==> config.mk <==
export PLATFORM = asap7
export DESIGN_NAME = id_ex_decoder
export DESIGN_NICKNAME = d
export VERILOG_FILES = /design/src/rtl/id_ex_decoder.sv
export SDC_FILE = /design/constraint.sdc
export NUM_CORES = 1
export LEC_CHECK = 0
export BUFFER_PORTS_ARGS = -buffer_cell BUFx2_ASAP7_75t_R
export CAP_MARGIN = 0
export CORE_MARGIN = 2
export CORE_UTILIZATION = 54
export CORNER = BC
export CTS_CLUSTER_SIZE = 12
export DETAILED_ROUTE_END_ITERATION = 12
export PLACE_DENSITY = 0.86
export SYNTH_ARGS = -nofsm -noshare
export SYNTH_HDL_FRONTEND = slang
export SYNTH_SLANG_ARGS = --single-unit
==> constraint.sdc <==
# times in ps, capacitances in fF
create_clock -name clk -period 208 [get_ports clk]
set_input_delay 0 -clock clk [delete_from_list [all_inputs] [get_ports clk]]
set_output_delay 0 -clock clk [all_outputs]
set_load 3 [all_outputs]
==> src/rtl/id_ex_decoder.sv <==
// Decode/issue stage: turns 16-bit instruction words into the registered ID/EX
// bundle (ALU control vector, operand fields, memory strobes) and owns the carry flag.
module id_ex_decoder #(
    parameter int OPW = 5,
    parameter int RAW = 3
) (
    input  logic           clk,
    input  logic           rst,
    input  logic           if_valid,
    input  logic [15:0]    if_instr,
    output logic           if_ready,
    input  logic           ex_ready,
    input  logic           flush,
    input  logic           alu_cout_valid,
    input  logic           alu_cout,
    output logic           idex_valid,
    output logic           ALU_EN,
    output logic [0:13]    ALU_ctrl,
    output logic           rns_en,
    output logic [RAW-1:0] rd_addr,
    output logic [RAW-1:0] rs1_addr,
    output logic [RAW-1:0] rs2_addr,
    output logic [7:0]     imm8,
    output logic           rd_we,
    output logic           mem_rd,
    output logic           mem_wr,
    output logic           illegal_op
);

    localparam logic [OPW-1:0] OP_NOP  = OPW'(0);
    localparam logic [OPW-1:0] OP_ADD  = OPW'(1);
    localparam logic [OPW-1:0] OP_ADC  = OPW'(2);
    localparam logic [OPW-1:0] OP_SUB  = OPW'(3);
    localparam logic [OPW-1:0] OP_CMP  = OPW'(4);
    localparam logic [OPW-1:0] OP_AND  = OPW'(5);
    localparam logic [OPW-1:0] OP_OR   = OPW'(6);
    localparam logic [OPW-1:0] OP_LAND = OPW'(7);
    localparam logic [OPW-1:0] OP_LOR  = OPW'(8);
    localparam logic [OPW-1:0] OP_LNOT = OPW'(9);
    localparam logic [OPW-1:0] OP_SHL  = OPW'(10);
    localparam logic [OPW-1:0] OP_LD   = OPW'(11);
    localparam logic [OPW-1:0] OP_ST   = OPW'(12);
    localparam logic [OPW-1:0] OP_JMP  = OPW'(13);
    localparam logic [OPW-1:0] OP_RNS0 = OPW'(16);
    localparam logic [OPW-1:0] OP_RNS1 = OPW'(17);
    localparam logic [OPW-1:0] OP_RNS2 = OPW'(18);
    localparam logic [OPW-1:0] OP_RNS3 = OPW'(19);

    localparam int C_ADD   = 0;
    localparam int C_OR    = 1;
    localparam int C_NOT   = 2;
    localparam int C_ANDBW = 3;
    localparam int C_ORBW  = 4;
    localparam int C_AND   = 6;
    localparam int C_CIN   = 7;
    localparam int C_COMPL = 8;
    localparam int C_JMP   = 9;
    localparam int C_CMP   = 10;
    localparam int C_SHL   = 11;
    localparam int C_LGCL  = 12;
    localparam int C_STORE = 13;

    typedef struct packed {
        logic           valid;
        logic           alu_en;
        logic [0:13]    ctrl;
        logic           rns_en;
        logic [RAW-1:0] rd;
        logic [RAW-1:0] rs1;
        logic [RAW-1:0] rs2;
        logic [7:0]     imm;
        logic           rd_we;
        logic           mem_rd;
        logic           mem_wr;
        logic           is_ld;
        logic           wr_carry;
    } idex_t;

    idex_t          dec;
    idex_t          idex_d;
    idex_t          idex_q;
    logic [OPW-1:0] opcode;
    logic           use_rs1;
    logic           use_rs2;
    logic           dec_illegal;
    logic           carry_now;
    logic           load_use;
    logic           carry_haz;
    logic           accept;
    logic           illegal_d;
    logic           illegal_q;
    logic           c_flag_d;
    logic           c_flag_q;

    assign opcode = if_instr[15:11];

    // An ADC decoded while the ALU reports a carry takes that carry directly.
    assign carry_now = alu_cout_valid ? alu_cout : c_flag_q;

    // NOTE: every signal driven here gets a default first, so no path infers a latch.
    always_comb begin
        dec         = '0;
        dec.valid   = 1'b1;
        dec.alu_en  = 1'b1;
        dec.rd      = if_instr[10:8];
        dec.rs1     = if_instr[7:5];
        dec.rs2     = if_instr[4:2];
        dec.imm     = if_instr[7:0];
        use_rs1     = 1'b1;
        use_rs2     = 1'b1;
        dec_illegal = 1'b0;
        case (opcode)
            OP_NOP: begin
                dec.alu_en = 1'b0;
                use_rs1    = 1'b0;
                use_rs2    = 1'b0;
            end
            OP_ADD: begin
                dec.ctrl[C_ADD] = 1'b1;
                dec.rd_we       = 1'b1;
                dec.wr_carry    = 1'b1;
            end
            OP_ADC: begin
                dec.ctrl[C_ADD] = 1'b1;
                dec.ctrl[C_CIN] = carry_now;
                dec.rd_we       = 1'b1;
                dec.wr_carry    = 1'b1;
            end
            OP_SUB: begin
                dec.ctrl[C_ADD]   = 1'b1;
                dec.ctrl[C_COMPL] = 1'b1;
                dec.ctrl[C_CIN]   = 1'b1;
                dec.rd_we         = 1'b1;
                dec.wr_carry      = 1'b1;
            end
            OP_CMP: begin
                dec.ctrl[C_CMP]   = 1'b1;
                dec.ctrl[C_COMPL] = 1'b1;
                dec.ctrl[C_CIN]   = 1'b1;
            end
            OP_AND: begin
                dec.ctrl[C_ANDBW] = 1'b1;
                dec.ctrl[C_LGCL]  = 1'b1;
                dec.rd_we         = 1'b1;
            end
            OP_OR: begin
                dec.ctrl[C_ORBW] = 1'b1;
                dec.ctrl[C_LGCL] = 1'b1;
                dec.rd_we        = 1'b1;
            end
            OP_LAND: begin
                dec.ctrl[C_AND]  = 1'b1;
                dec.ctrl[C_LGCL] = 1'b1;
                dec.rd_we        = 1'b1;
            end
            OP_LOR: begin
                dec.ctrl[C_OR]   = 1'b1;
                dec.ctrl[C_LGCL] = 1'b1;
                dec.rd_we        = 1'b1;
            end
            OP_LNOT: begin
                dec.ctrl[C_NOT]  = 1'b1;
                dec.ctrl[C_LGCL] = 1'b1;
                dec.rd_we        = 1'b1;
                use_rs2          = 1'b0;
            end
            OP_SHL: begin
                dec.ctrl[C_SHL] = 1'b1;
                dec.rd_we       = 1'b1;
                dec.wr_carry    = 1'b1;
                use_rs2         = 1'b0;
            end
            OP_LD: begin
                dec.ctrl[C_ADD]   = 1'b1;
                dec.ctrl[C_STORE] = 1'b1;
                dec.mem_rd        = 1'b1;
                dec.rd_we         = 1'b1;
                dec.is_ld         = 1'b1;
            end
            OP_ST: begin
                dec.ctrl[C_ADD]   = 1'b1;
                dec.ctrl[C_STORE] = 1'b1;
                dec.mem_wr        = 1'b1;
            end
            OP_JMP: begin
                dec.ctrl[C_JMP] = 1'b1;
                dec.alu_en      = 1'b0;
                use_rs1         = 1'b0;
                use_rs2         = 1'b0;
            end
            OP_RNS0, OP_RNS1, OP_RNS2, OP_RNS3: begin
                dec.alu_en = 1'b0;
                dec.rns_en = 1'b1;
                dec.rd_we  = 1'b1;
            end
            default: begin
                dec.alu_en  = 1'b0;
                use_rs1     = 1'b0;
                use_rs2     = 1'b0;
                dec_illegal = 1'b1;
            end
        endcase
    end

    // A held load blocks any reader of its destination; a held carry writer blocks ADC
    // until it leaves, so the ADC sees the fresh carry.
    assign load_use  = idex_q.valid && idex_q.is_ld &&
                       ((use_rs1 && (idex_q.rd == if_instr[7:5])) ||
                        (use_rs2 && (idex_q.rd == if_instr[4:2])));
    assign carry_haz = idex_q.valid && idex_q.wr_carry && (opcode == OP_ADC);

    assign if_ready  = !(load_use || carry_haz) && !flush && (ex_ready || !idex_q.valid);
    assign accept    = if_valid && if_ready;

    always_comb begin
        idex_d = idex_q;
        if (flush) begin
            idex_d = '0;
        end else if (accept) begin
            idex_d = dec;
        end else if (ex_ready || !idex_q.valid) begin
            idex_d = '0;
        end
    end

    assign illegal_d = accept && dec_illegal;
    assign c_flag_d  = carry_now;

    // NOTE: registers update with non-blocking assignments so every flop samples pre-edge values.
    always_ff @(posedge clk or posedge rst) begin
        if (rst) begin
            idex_q    <= '0;
            illegal_q <= 1'b0;
            c_flag_q  <= 1'b0;
        end else begin
            idex_q    <= idex_d;
            illegal_q <= illegal_d;
            c_flag_q  <= c_flag_d;
        end
    end

    assign idex_valid = idex_q.valid;
    assign ALU_EN     = idex_q.alu_en;
    assign ALU_ctrl   = idex_q.ctrl;
    assign rns_en     = idex_q.rns_en;
    assign rd_addr    = idex_q.rd;
    assign rs1_addr   = idex_q.rs1;
    assign rs2_addr   = idex_q.rs2;
    assign imm8       = idex_q.imm;
    assign rd_we      = idex_q.rd_we;
    assign mem_rd     = idex_q.mem_rd;
    assign mem_wr     = idex_q.mem_wr;
    assign illegal_op = illegal_q;

endmodule

==> results of run 1 <==
[what timing repair did]
item,4_1_cts,5_1_grt
gates cloned,1,0
pin swaps,7,4
resized for setup,3,0
endpoints found under the setup margin,1,1
hold buffers,25,2
setup buffers,5,0
hold endpoints to repair,50,2
[metal layers]
layer | wire (um) | global-route usage, %
M7 | 0 | 0
M6 | 0 | 0
M5 | 28 | 1.921
M4 | 86 | 2.998
M2 | 253 | 13.57
M3 | 370 | 14.07
[final timing paths]
path                                                 to  cells past startpoint
worst min-delay path            rs1_addr[2]$_DFFE_PP0P_                      4
worst min register to register  ALU_ctrl[1]$_DFFE_PP0P_                      2
min in group asynchronous       rs1_addr[1]$_DFFE_PP0P_                      5
worst max-delay path                           if_ready                      6
worst max register to register       ALU_EN$_DFFE_PP0P_                      6
max in group asynchronous            ALU_EN$_DFFE_PP0P_                      5
[layout by cell type (no fill, tap or decap), drive strengths merged]
| cell | instances |
|---|---|
| AND2 | 26 |
| AND3 | 17 |
| AND4 | 2 |
| AND5 | 1 |
| AO21 | 6 |
| AO22 | 6 |
| AO32 | 23 |
| AOI21 | 2 |
| AOI221 | 1 |
| BUF | 105 |
| DFFASRHQN | 33 |
| INV | 41 |
| MAJ | 1 |
| NAND2 | 2 |
| NOR2 | 7 |
| OA21 | 7 |
| OA211 | 4 |
| OR2 | 2 |
| OR4 | 2 |
| OR5 | 2 |
| TIEHI | 33 |
| TIELO | 1 |
| XNOR2 | 6 |
[cell usage after synthesis (all sizes together)]
cell type  number
NOR2            7
AO21            6
XNOR2           6
AND5            1
DFFASRHQN      33
TIEHI           1
INV            41
OR5             2
NAND2           2
AND4            2
AND3           17
AND2           26
OA21            6
AO22            6
OA211           4
AOI21           2
TIELO           1
MAJ             1
OR4             2
OR2             2
BUF            47
AO32           23
AOI221          1
[flip-flops by register name, indices dropped and copies added, names as in the netlist]
name and count:
ALU_ctrl 13, imm8 3, rd_addr 3, rs1_addr 3, rs2_addr 2, ALU_EN 1, c_flag_q 1, idex_q 1
idex_valid 1, illegal_op 1, mem_rd 1, mem_wr 1, rd_we 1, rns_en 1
[metrics by stage]
step           power [uW]  setup slack, ps  cell area, um2  TNS [ps]  util [%]
3_3_place_gp        263.7            3.943           34.29         0     63.58
2_1_floorplan       246.5            23.13           31.77         0         -
6_report            462.5           -2.443           37.84    -2.443     70.15
3_5_place_dp        265.5           0.1356           34.29         0     63.58
4_1_cts             461.6           -1.751           37.69    -1.751     69.88
5_1_grt             476.9           -6.330           37.84    -6.330     70.15
[cell type report]
cell class	count	area (um2)	share of cell area, %
Tie cell	34	1.487	3.931
Clock buffer	8	0.9040	2.389
Sequential cell	33	12.51	33.06
Inverter	41	1.793	4.740
Timing Repair Buffer	97	7.290	19.27
Tap cell	54	1.575	4.162
Multi-Input combinational cell	117	12.28	32.45
[cell families after synthesis]
group	after synthesis	share of synthesized area [%]
simple gates	61	18.05
xor+xnor	6	3.169
compound gates	48	18.24
fa+ha+maj	1	0.4321
buf+inv	88	18.63
flops	33	41.19
other cells	2	0.2880
[critical path, stage by stage, from the launching register on]
cell and delay [ps]:
DFFASRHQNx1 47, XNOR2x2 27, OR4x1 27, OR4x1 26, OA21x2 17, AND2x4 14, BUFx6f 12
[power groups by stage]
stage,clock [uW],combinational [uW],sequential [uW]
after floorplan,0,88.5,158
after global placement,0,105,158
after detailed placement,0,107,159
after CTS,187,121,153
after global routing,195,128,154
final,187,123,153
==> run_results.csv, run 1 <==
group,metric,value,unit
detailed_routing,drc,0,
power_and_ir_drop,power_frac_comb,26.5,%
timing,relSlewSlack,72.26,%
critical_path,r2r-start,"rd_addr[0]$_DFFE_PP0P_",
die,die_w,11.50,um
worst_hold_path,hold_path.class,"in -> reg",
die,start_util,56.31,%
power_and_ir_drop,power.density,12230,nW/um2
timing,finalCriticalPeriod,210.4,ps
outcome,status,"complete, but fails checks",
cts,clock-sinks,33,
critical_path,crit_fanout,2,
finish,num_antenna_cells,0,
critical_path,regToRegSetupSlack,9,ps
worst_hold_path,hold_start,"if_instr[7]",
timing,clock.fmax,4752,MHz
synthesis,netlist_area,30.37,um2
finish,layout.cells.non_filler,384,
grt,grt_first_pass_wirelength,1157,um
timing,timing_hold_violations_final,0,
detailed_routing,vias,2439,
synthesis,ys_warn_count,1,
detailed_routing,via_per_inst,6.352,
grt,track_usage,6.700,%
critical_path,cp.required,208,ps
detailed_routing,routed_wl,738,um
critical_path,worstSetupEndpointType,"output port",
critical_path,critical_path_class,"reg -> out",
timing,hold_ws,2.592,ps
run,drv_cap,0,
power_and_ir_drop,clockPowerShare,40.3,%
timing,skew,4.064,ps
detailed_routing,wire_per_inst,1.922,um
finish,drive_gt1_share,46.36,%
detailed_routing,first_pass_iters,2,
timing,fin_ws,-2.443,ps
cts,path_clk_slew,25,ps
synthesis,yosys-top-cells-area,"DFFASRHQNx1 41%, BUFx2 8.9%, AO32x1 8.8%, AND2x2 7.5%, INVx1 5.9%",
finish,syn_to_final_growth,24.58,%
grt,grt_pass1_vias,2308,
placed_design,dp_hpwl,534.6,um
synthesis,synth_seq_area_share,41.19,%
power_and_ir_drop,p_int,309.6,uW
die,dieArea,132.2,um2
die,core.rowCount,27,
grt,gr-total-overflow,0,
power_and_ir_drop,leakagePower,0.01945,uW
die,die_height,11.50,um
synthesis,syn_inst,239,
timing,setup_viol,1,
die,fp.coreArea,53.93,um2
placed_design,port_buffers,60,
detailed_routing,ant_nets,0,
finish,num-fill-cells,304,
power_and_ir_drop,peakVddDrop,3.681,mV
timing,worstMarginPinSlew,88.78,ps
cts,cts_max_path_buffers,2,
die,io_pins,62,
synthesis,avgSynthCellArea,0.1271,um2
critical_path,setup.worst_path.start_class,"flop",
cts,clkLatencyLatePin,39,ps
timing,post-route-period-util,101.2,%
placed_design,place.gp.congestion,0.5488,
power_and_ir_drop,swShare,33.07,%
detailed_routing,drt-initial-drc-count,52,
placed_design,dpl.cell_count,343,
synthesis,synth_top_area_share,41.19,%
finish,finalNetCount,352,
critical_path,cp-startpoint,"rd_addr[0]$_DFFE_PP0P_",
cts,root_buffer,"BUFx2",
synthesis,synth_top_cell_by_area,"DFFASRHQNx1",
grt,grt_start_max_net_pins,34,
synthesis,ys_ff_latch,33,
power_and_ir_drop,seq_power_share,33.1,%
timing,drv_slew,0,
outcome,violations,"setup timing",
cts,cts_tree,"built",
power_and_ir_drop,power_switching,153.0,uW
critical_path,arrival,210,ps
cts,cts_buffers,5,
timing,rsz0062_at_grt,"yes",
cts,ctsHtreeMaxLevel,2,
synthesis,synth_cell_types,26,
Note: power is estimated with default switching activity, not from simulation.
==> inputs of run 2 (changes only) <==
- SKIP_CTS_REPAIR_TIMING: default -> 1
==> run 2 against run 1 <==
Compared with the run above:
- the run still ends with setup timing unresolved
- cell count did not move
- worst hold slack got worse by 1.6 ps
- clock power barely moved
- register-to-register slack improved by 2 ps
- sequential power barely moved
- die area did not move
- total power fell by 0.26%
- non-clock buffer count did not move
- sequential cell count did not move
- maximum frequency fell by 3.5%
- critical endpoint unchanged
==> run_results.csv, run 2 (synthesized netlist as in run 1, its figures left out) <==
group,metric,value,unit
cts,ctsHtreeMaxLevel,2,
cts,path_clk_slew,23,ps
placed_design,dpl-instance-area,34.29,um2
outcome,status,"complete, but fails checks",
finish,drive_gt1_share,46.36,%
timing,fin_tns_setup,-9.998,ps
timing,post-route-period-util,104.8,%
detailed_routing,drc,0,
critical_path,setup.worst_path.start_class,"flop",
power_and_ir_drop,power_frac_comb,26.5,%
placed_design,dpl.cell_count,343,
critical_path,worstSetupEndpointType,"output port",
timing,setup_viol,1,
finish,final_common_cell,"BUFx2",
timing,relSlewSlack,73.06,%
power_and_ir_drop,p_int,309.1,uW
power_and_ir_drop,peakVddDrop,3.860,mV
detailed_routing,via_per_inst,6.302,
finish,final_cell_area,37.84,um2
detailed_routing,route.m3.wl,370,um
run,drv_cap,0,
grt,track_usage,6.275,%
grt,grt_pass1_vias,2134,
detailed_routing,drt-initial-drc-count,91,
grt,gr-total-overflow,0,
finish,layout.cells.non_filler,384,
critical_path,cp_common_cell,"OR4x1",
critical_path,cp_slowest_cell,"DFFASRHQNx1",
die,die_w,11.50,um
critical_path,crit_end,"if_ready",
cts,clock-sinks,33,
power_and_ir_drop,clockPowerShare,40.3,%
grt,grt_start_max_net_pins,34,
placed_design,place_ws,0.1356,ps
die,start_util,56.31,%
detailed_routing,vias,2420,
critical_path,crit_fanout,5,
cts,root_buffer,"BUFx2",
cts,cts_tree,"built",
timing,drv_slew,0,
finish,syn_to_final_growth,24.58,%
detailed_routing,ant_nets,0,
detailed_routing,routed_wl,742,um
critical_path,crit_chain,"XNOR2x2 > OR4x1 > OR4x1 > OA21x2 > AND2x4 > BUFx6f",
timing,fin_ws,-9.998,ps
die,core.rowCount,27,
critical_path,regToRegSetupSlack,11,ps
finish,final_cell_mix,"92 x BUFx2, 41 x INVx1, 33 x DFFASRHQNx1, 33 x TIEHIx1, 25 x AND2x2",
detailed_routing,wl_m2,241,um
timing,skew,2.664,ps
critical_path,slowest_delay,50,ps
critical_path,r2r-start,"rd_addr[0]$_DFFE_PP0P_",
timing,worstMarginPinSlew,86.20,ps
finish,num_antenna_cells,0,
die,die_height,11.50,um
die,io_pins,62,
finish,largest_reg_flops,13,
critical_path,path_buf_inv,1,
die,fp.coreArea,53.93,um2
timing,rsz0062_at_grt,"yes",
placed_design,port_buffers,60,
finish,num-fill-cells,307,
critical_path,reg2regPathDepth,6,
power_and_ir_drop,seq_power_share,33.3,%
detailed_routing,route.m4.wl,98,um
critical_path,cp-startpoint,"rd_addr[0]$_DFFE_PP0P_",
detailed_routing,wire_per_inst,1.932,um
cts,clkLatencyLatePin,38,ps
placed_design,dp_hpwl,534.6,um
critical_path,cp.depth,6,
power_and_ir_drop,power_switching,152.2,uW
timing,clock.fmax,4587,MHz
critical_path,r2r-end,"ALU_ctrl[12]$_DFFE_PP0P_",
worst_hold_path,hold_path.class,"in -> reg",
timing,timing_hold_violations_final,0,
placed_design,place.gp.congestion,0.5488,
die,dieArea,132.2,um2
cts,cts_buffers,5,
critical_path,critical_path_class,"reg -> out",
finish,fin_util,70.15,%
power_and_ir_drop,leakagePower,0.01949,uW
power_and_ir_drop,swShare,32.99,%
critical_path,cp.required,208,ps
cts,cts_max_path_buffers,2,
critical_path,path_delay_family,"simple AND/OR/NAND/NOR gates",
outcome,violations,"setup timing",
detailed_routing,first_pass_iters,4,
finish,finalNetCount,352,
grt,grt_first_pass_wirelength,1080,um
critical_path,arrival,218,ps
timing,finalCriticalPeriod,218.0,ps
power_and_ir_drop,power.density,12190,nW/um2
[run 2: how the worst min path moves through the flow]
stage,from,endpoint,slack (ps),depth (start not counted)
6_report,if_instr[14],ALU_ctrl[9]$_DFFE_PP0P_,1,3
5_1_grt,if_instr[14],ALU_ctrl[9]$_DFFE_PP0P_,0.4,3
4_1_cts,alu_cout,c_flag_q$_DFF_PP0_,-27,2
3_5_place_dp,alu_cout,c_flag_q$_DFF_PP0_,16,2
3_3_place_gp,alu_cout,c_flag_q$_DFF_PP0_,16,2
2_1_floorplan,alu_cout_valid,c_flag_q$_DFF_PP0_,3,1
[run 2: cell type report]
cell class                 instances  area, um2  share of cell area, %
clock buffer                       8     0.9040                  2.389
inverter                          41      1.793                  4.740
multi-input combinational        117      12.28                  32.45
sequential                        33      12.51                  33.06
tap                               54      1.575                  4.162
tie                               34      1.487                  3.931
timing repair buffer              97      7.290                  19.27
[run 2: worst register-to-register path, stage delays in order (launching register included)]
cell and delay [ps]:
DFFASRHQNx1 50, XNOR2x2 28, OR4x1 27, OR4x1 28, OA21x2 19, BUFx3 19, AO32x1 24
[run 2: per-stage QoR]
step	total power [uW]	hold slack (ps)
4_1_cts	448.0	-26.76
2_1_floorplan	246.5	3.431
3_5_place_dp	265.5	16.48
6_report	461.3	0.9697
5_1_grt	476.6	0.3518
3_3_place_gp	263.7	16.24
[run 2: power by group through the flow]
| stage | logic [uW] | registers (uW) | clock network, uW |
|---|---|---|---|
| 2_1_floorplan | 88.5 | 158 | 0 |
| 3_3_place_gp | 105 | 158 | 0 |
| 3_5_place_dp | 107 | 159 | 0 |
| 4_1_cts | 107 | 154 | 187 |
| 5_1_grt | 127 | 154 | 195 |
| 6_report | 122 | 154 | 186 |
[run 2: per-layer routing]
layer  GRT usage, %  part of all wire, %  up-vias
M1                -                    -      915
M2            12.72                   32     1281
M3            12.52                   50      188
M4            3.384                   13       36
M5            2.074                  4.3        0
M6                0                    0        0
M7                0                    0        -
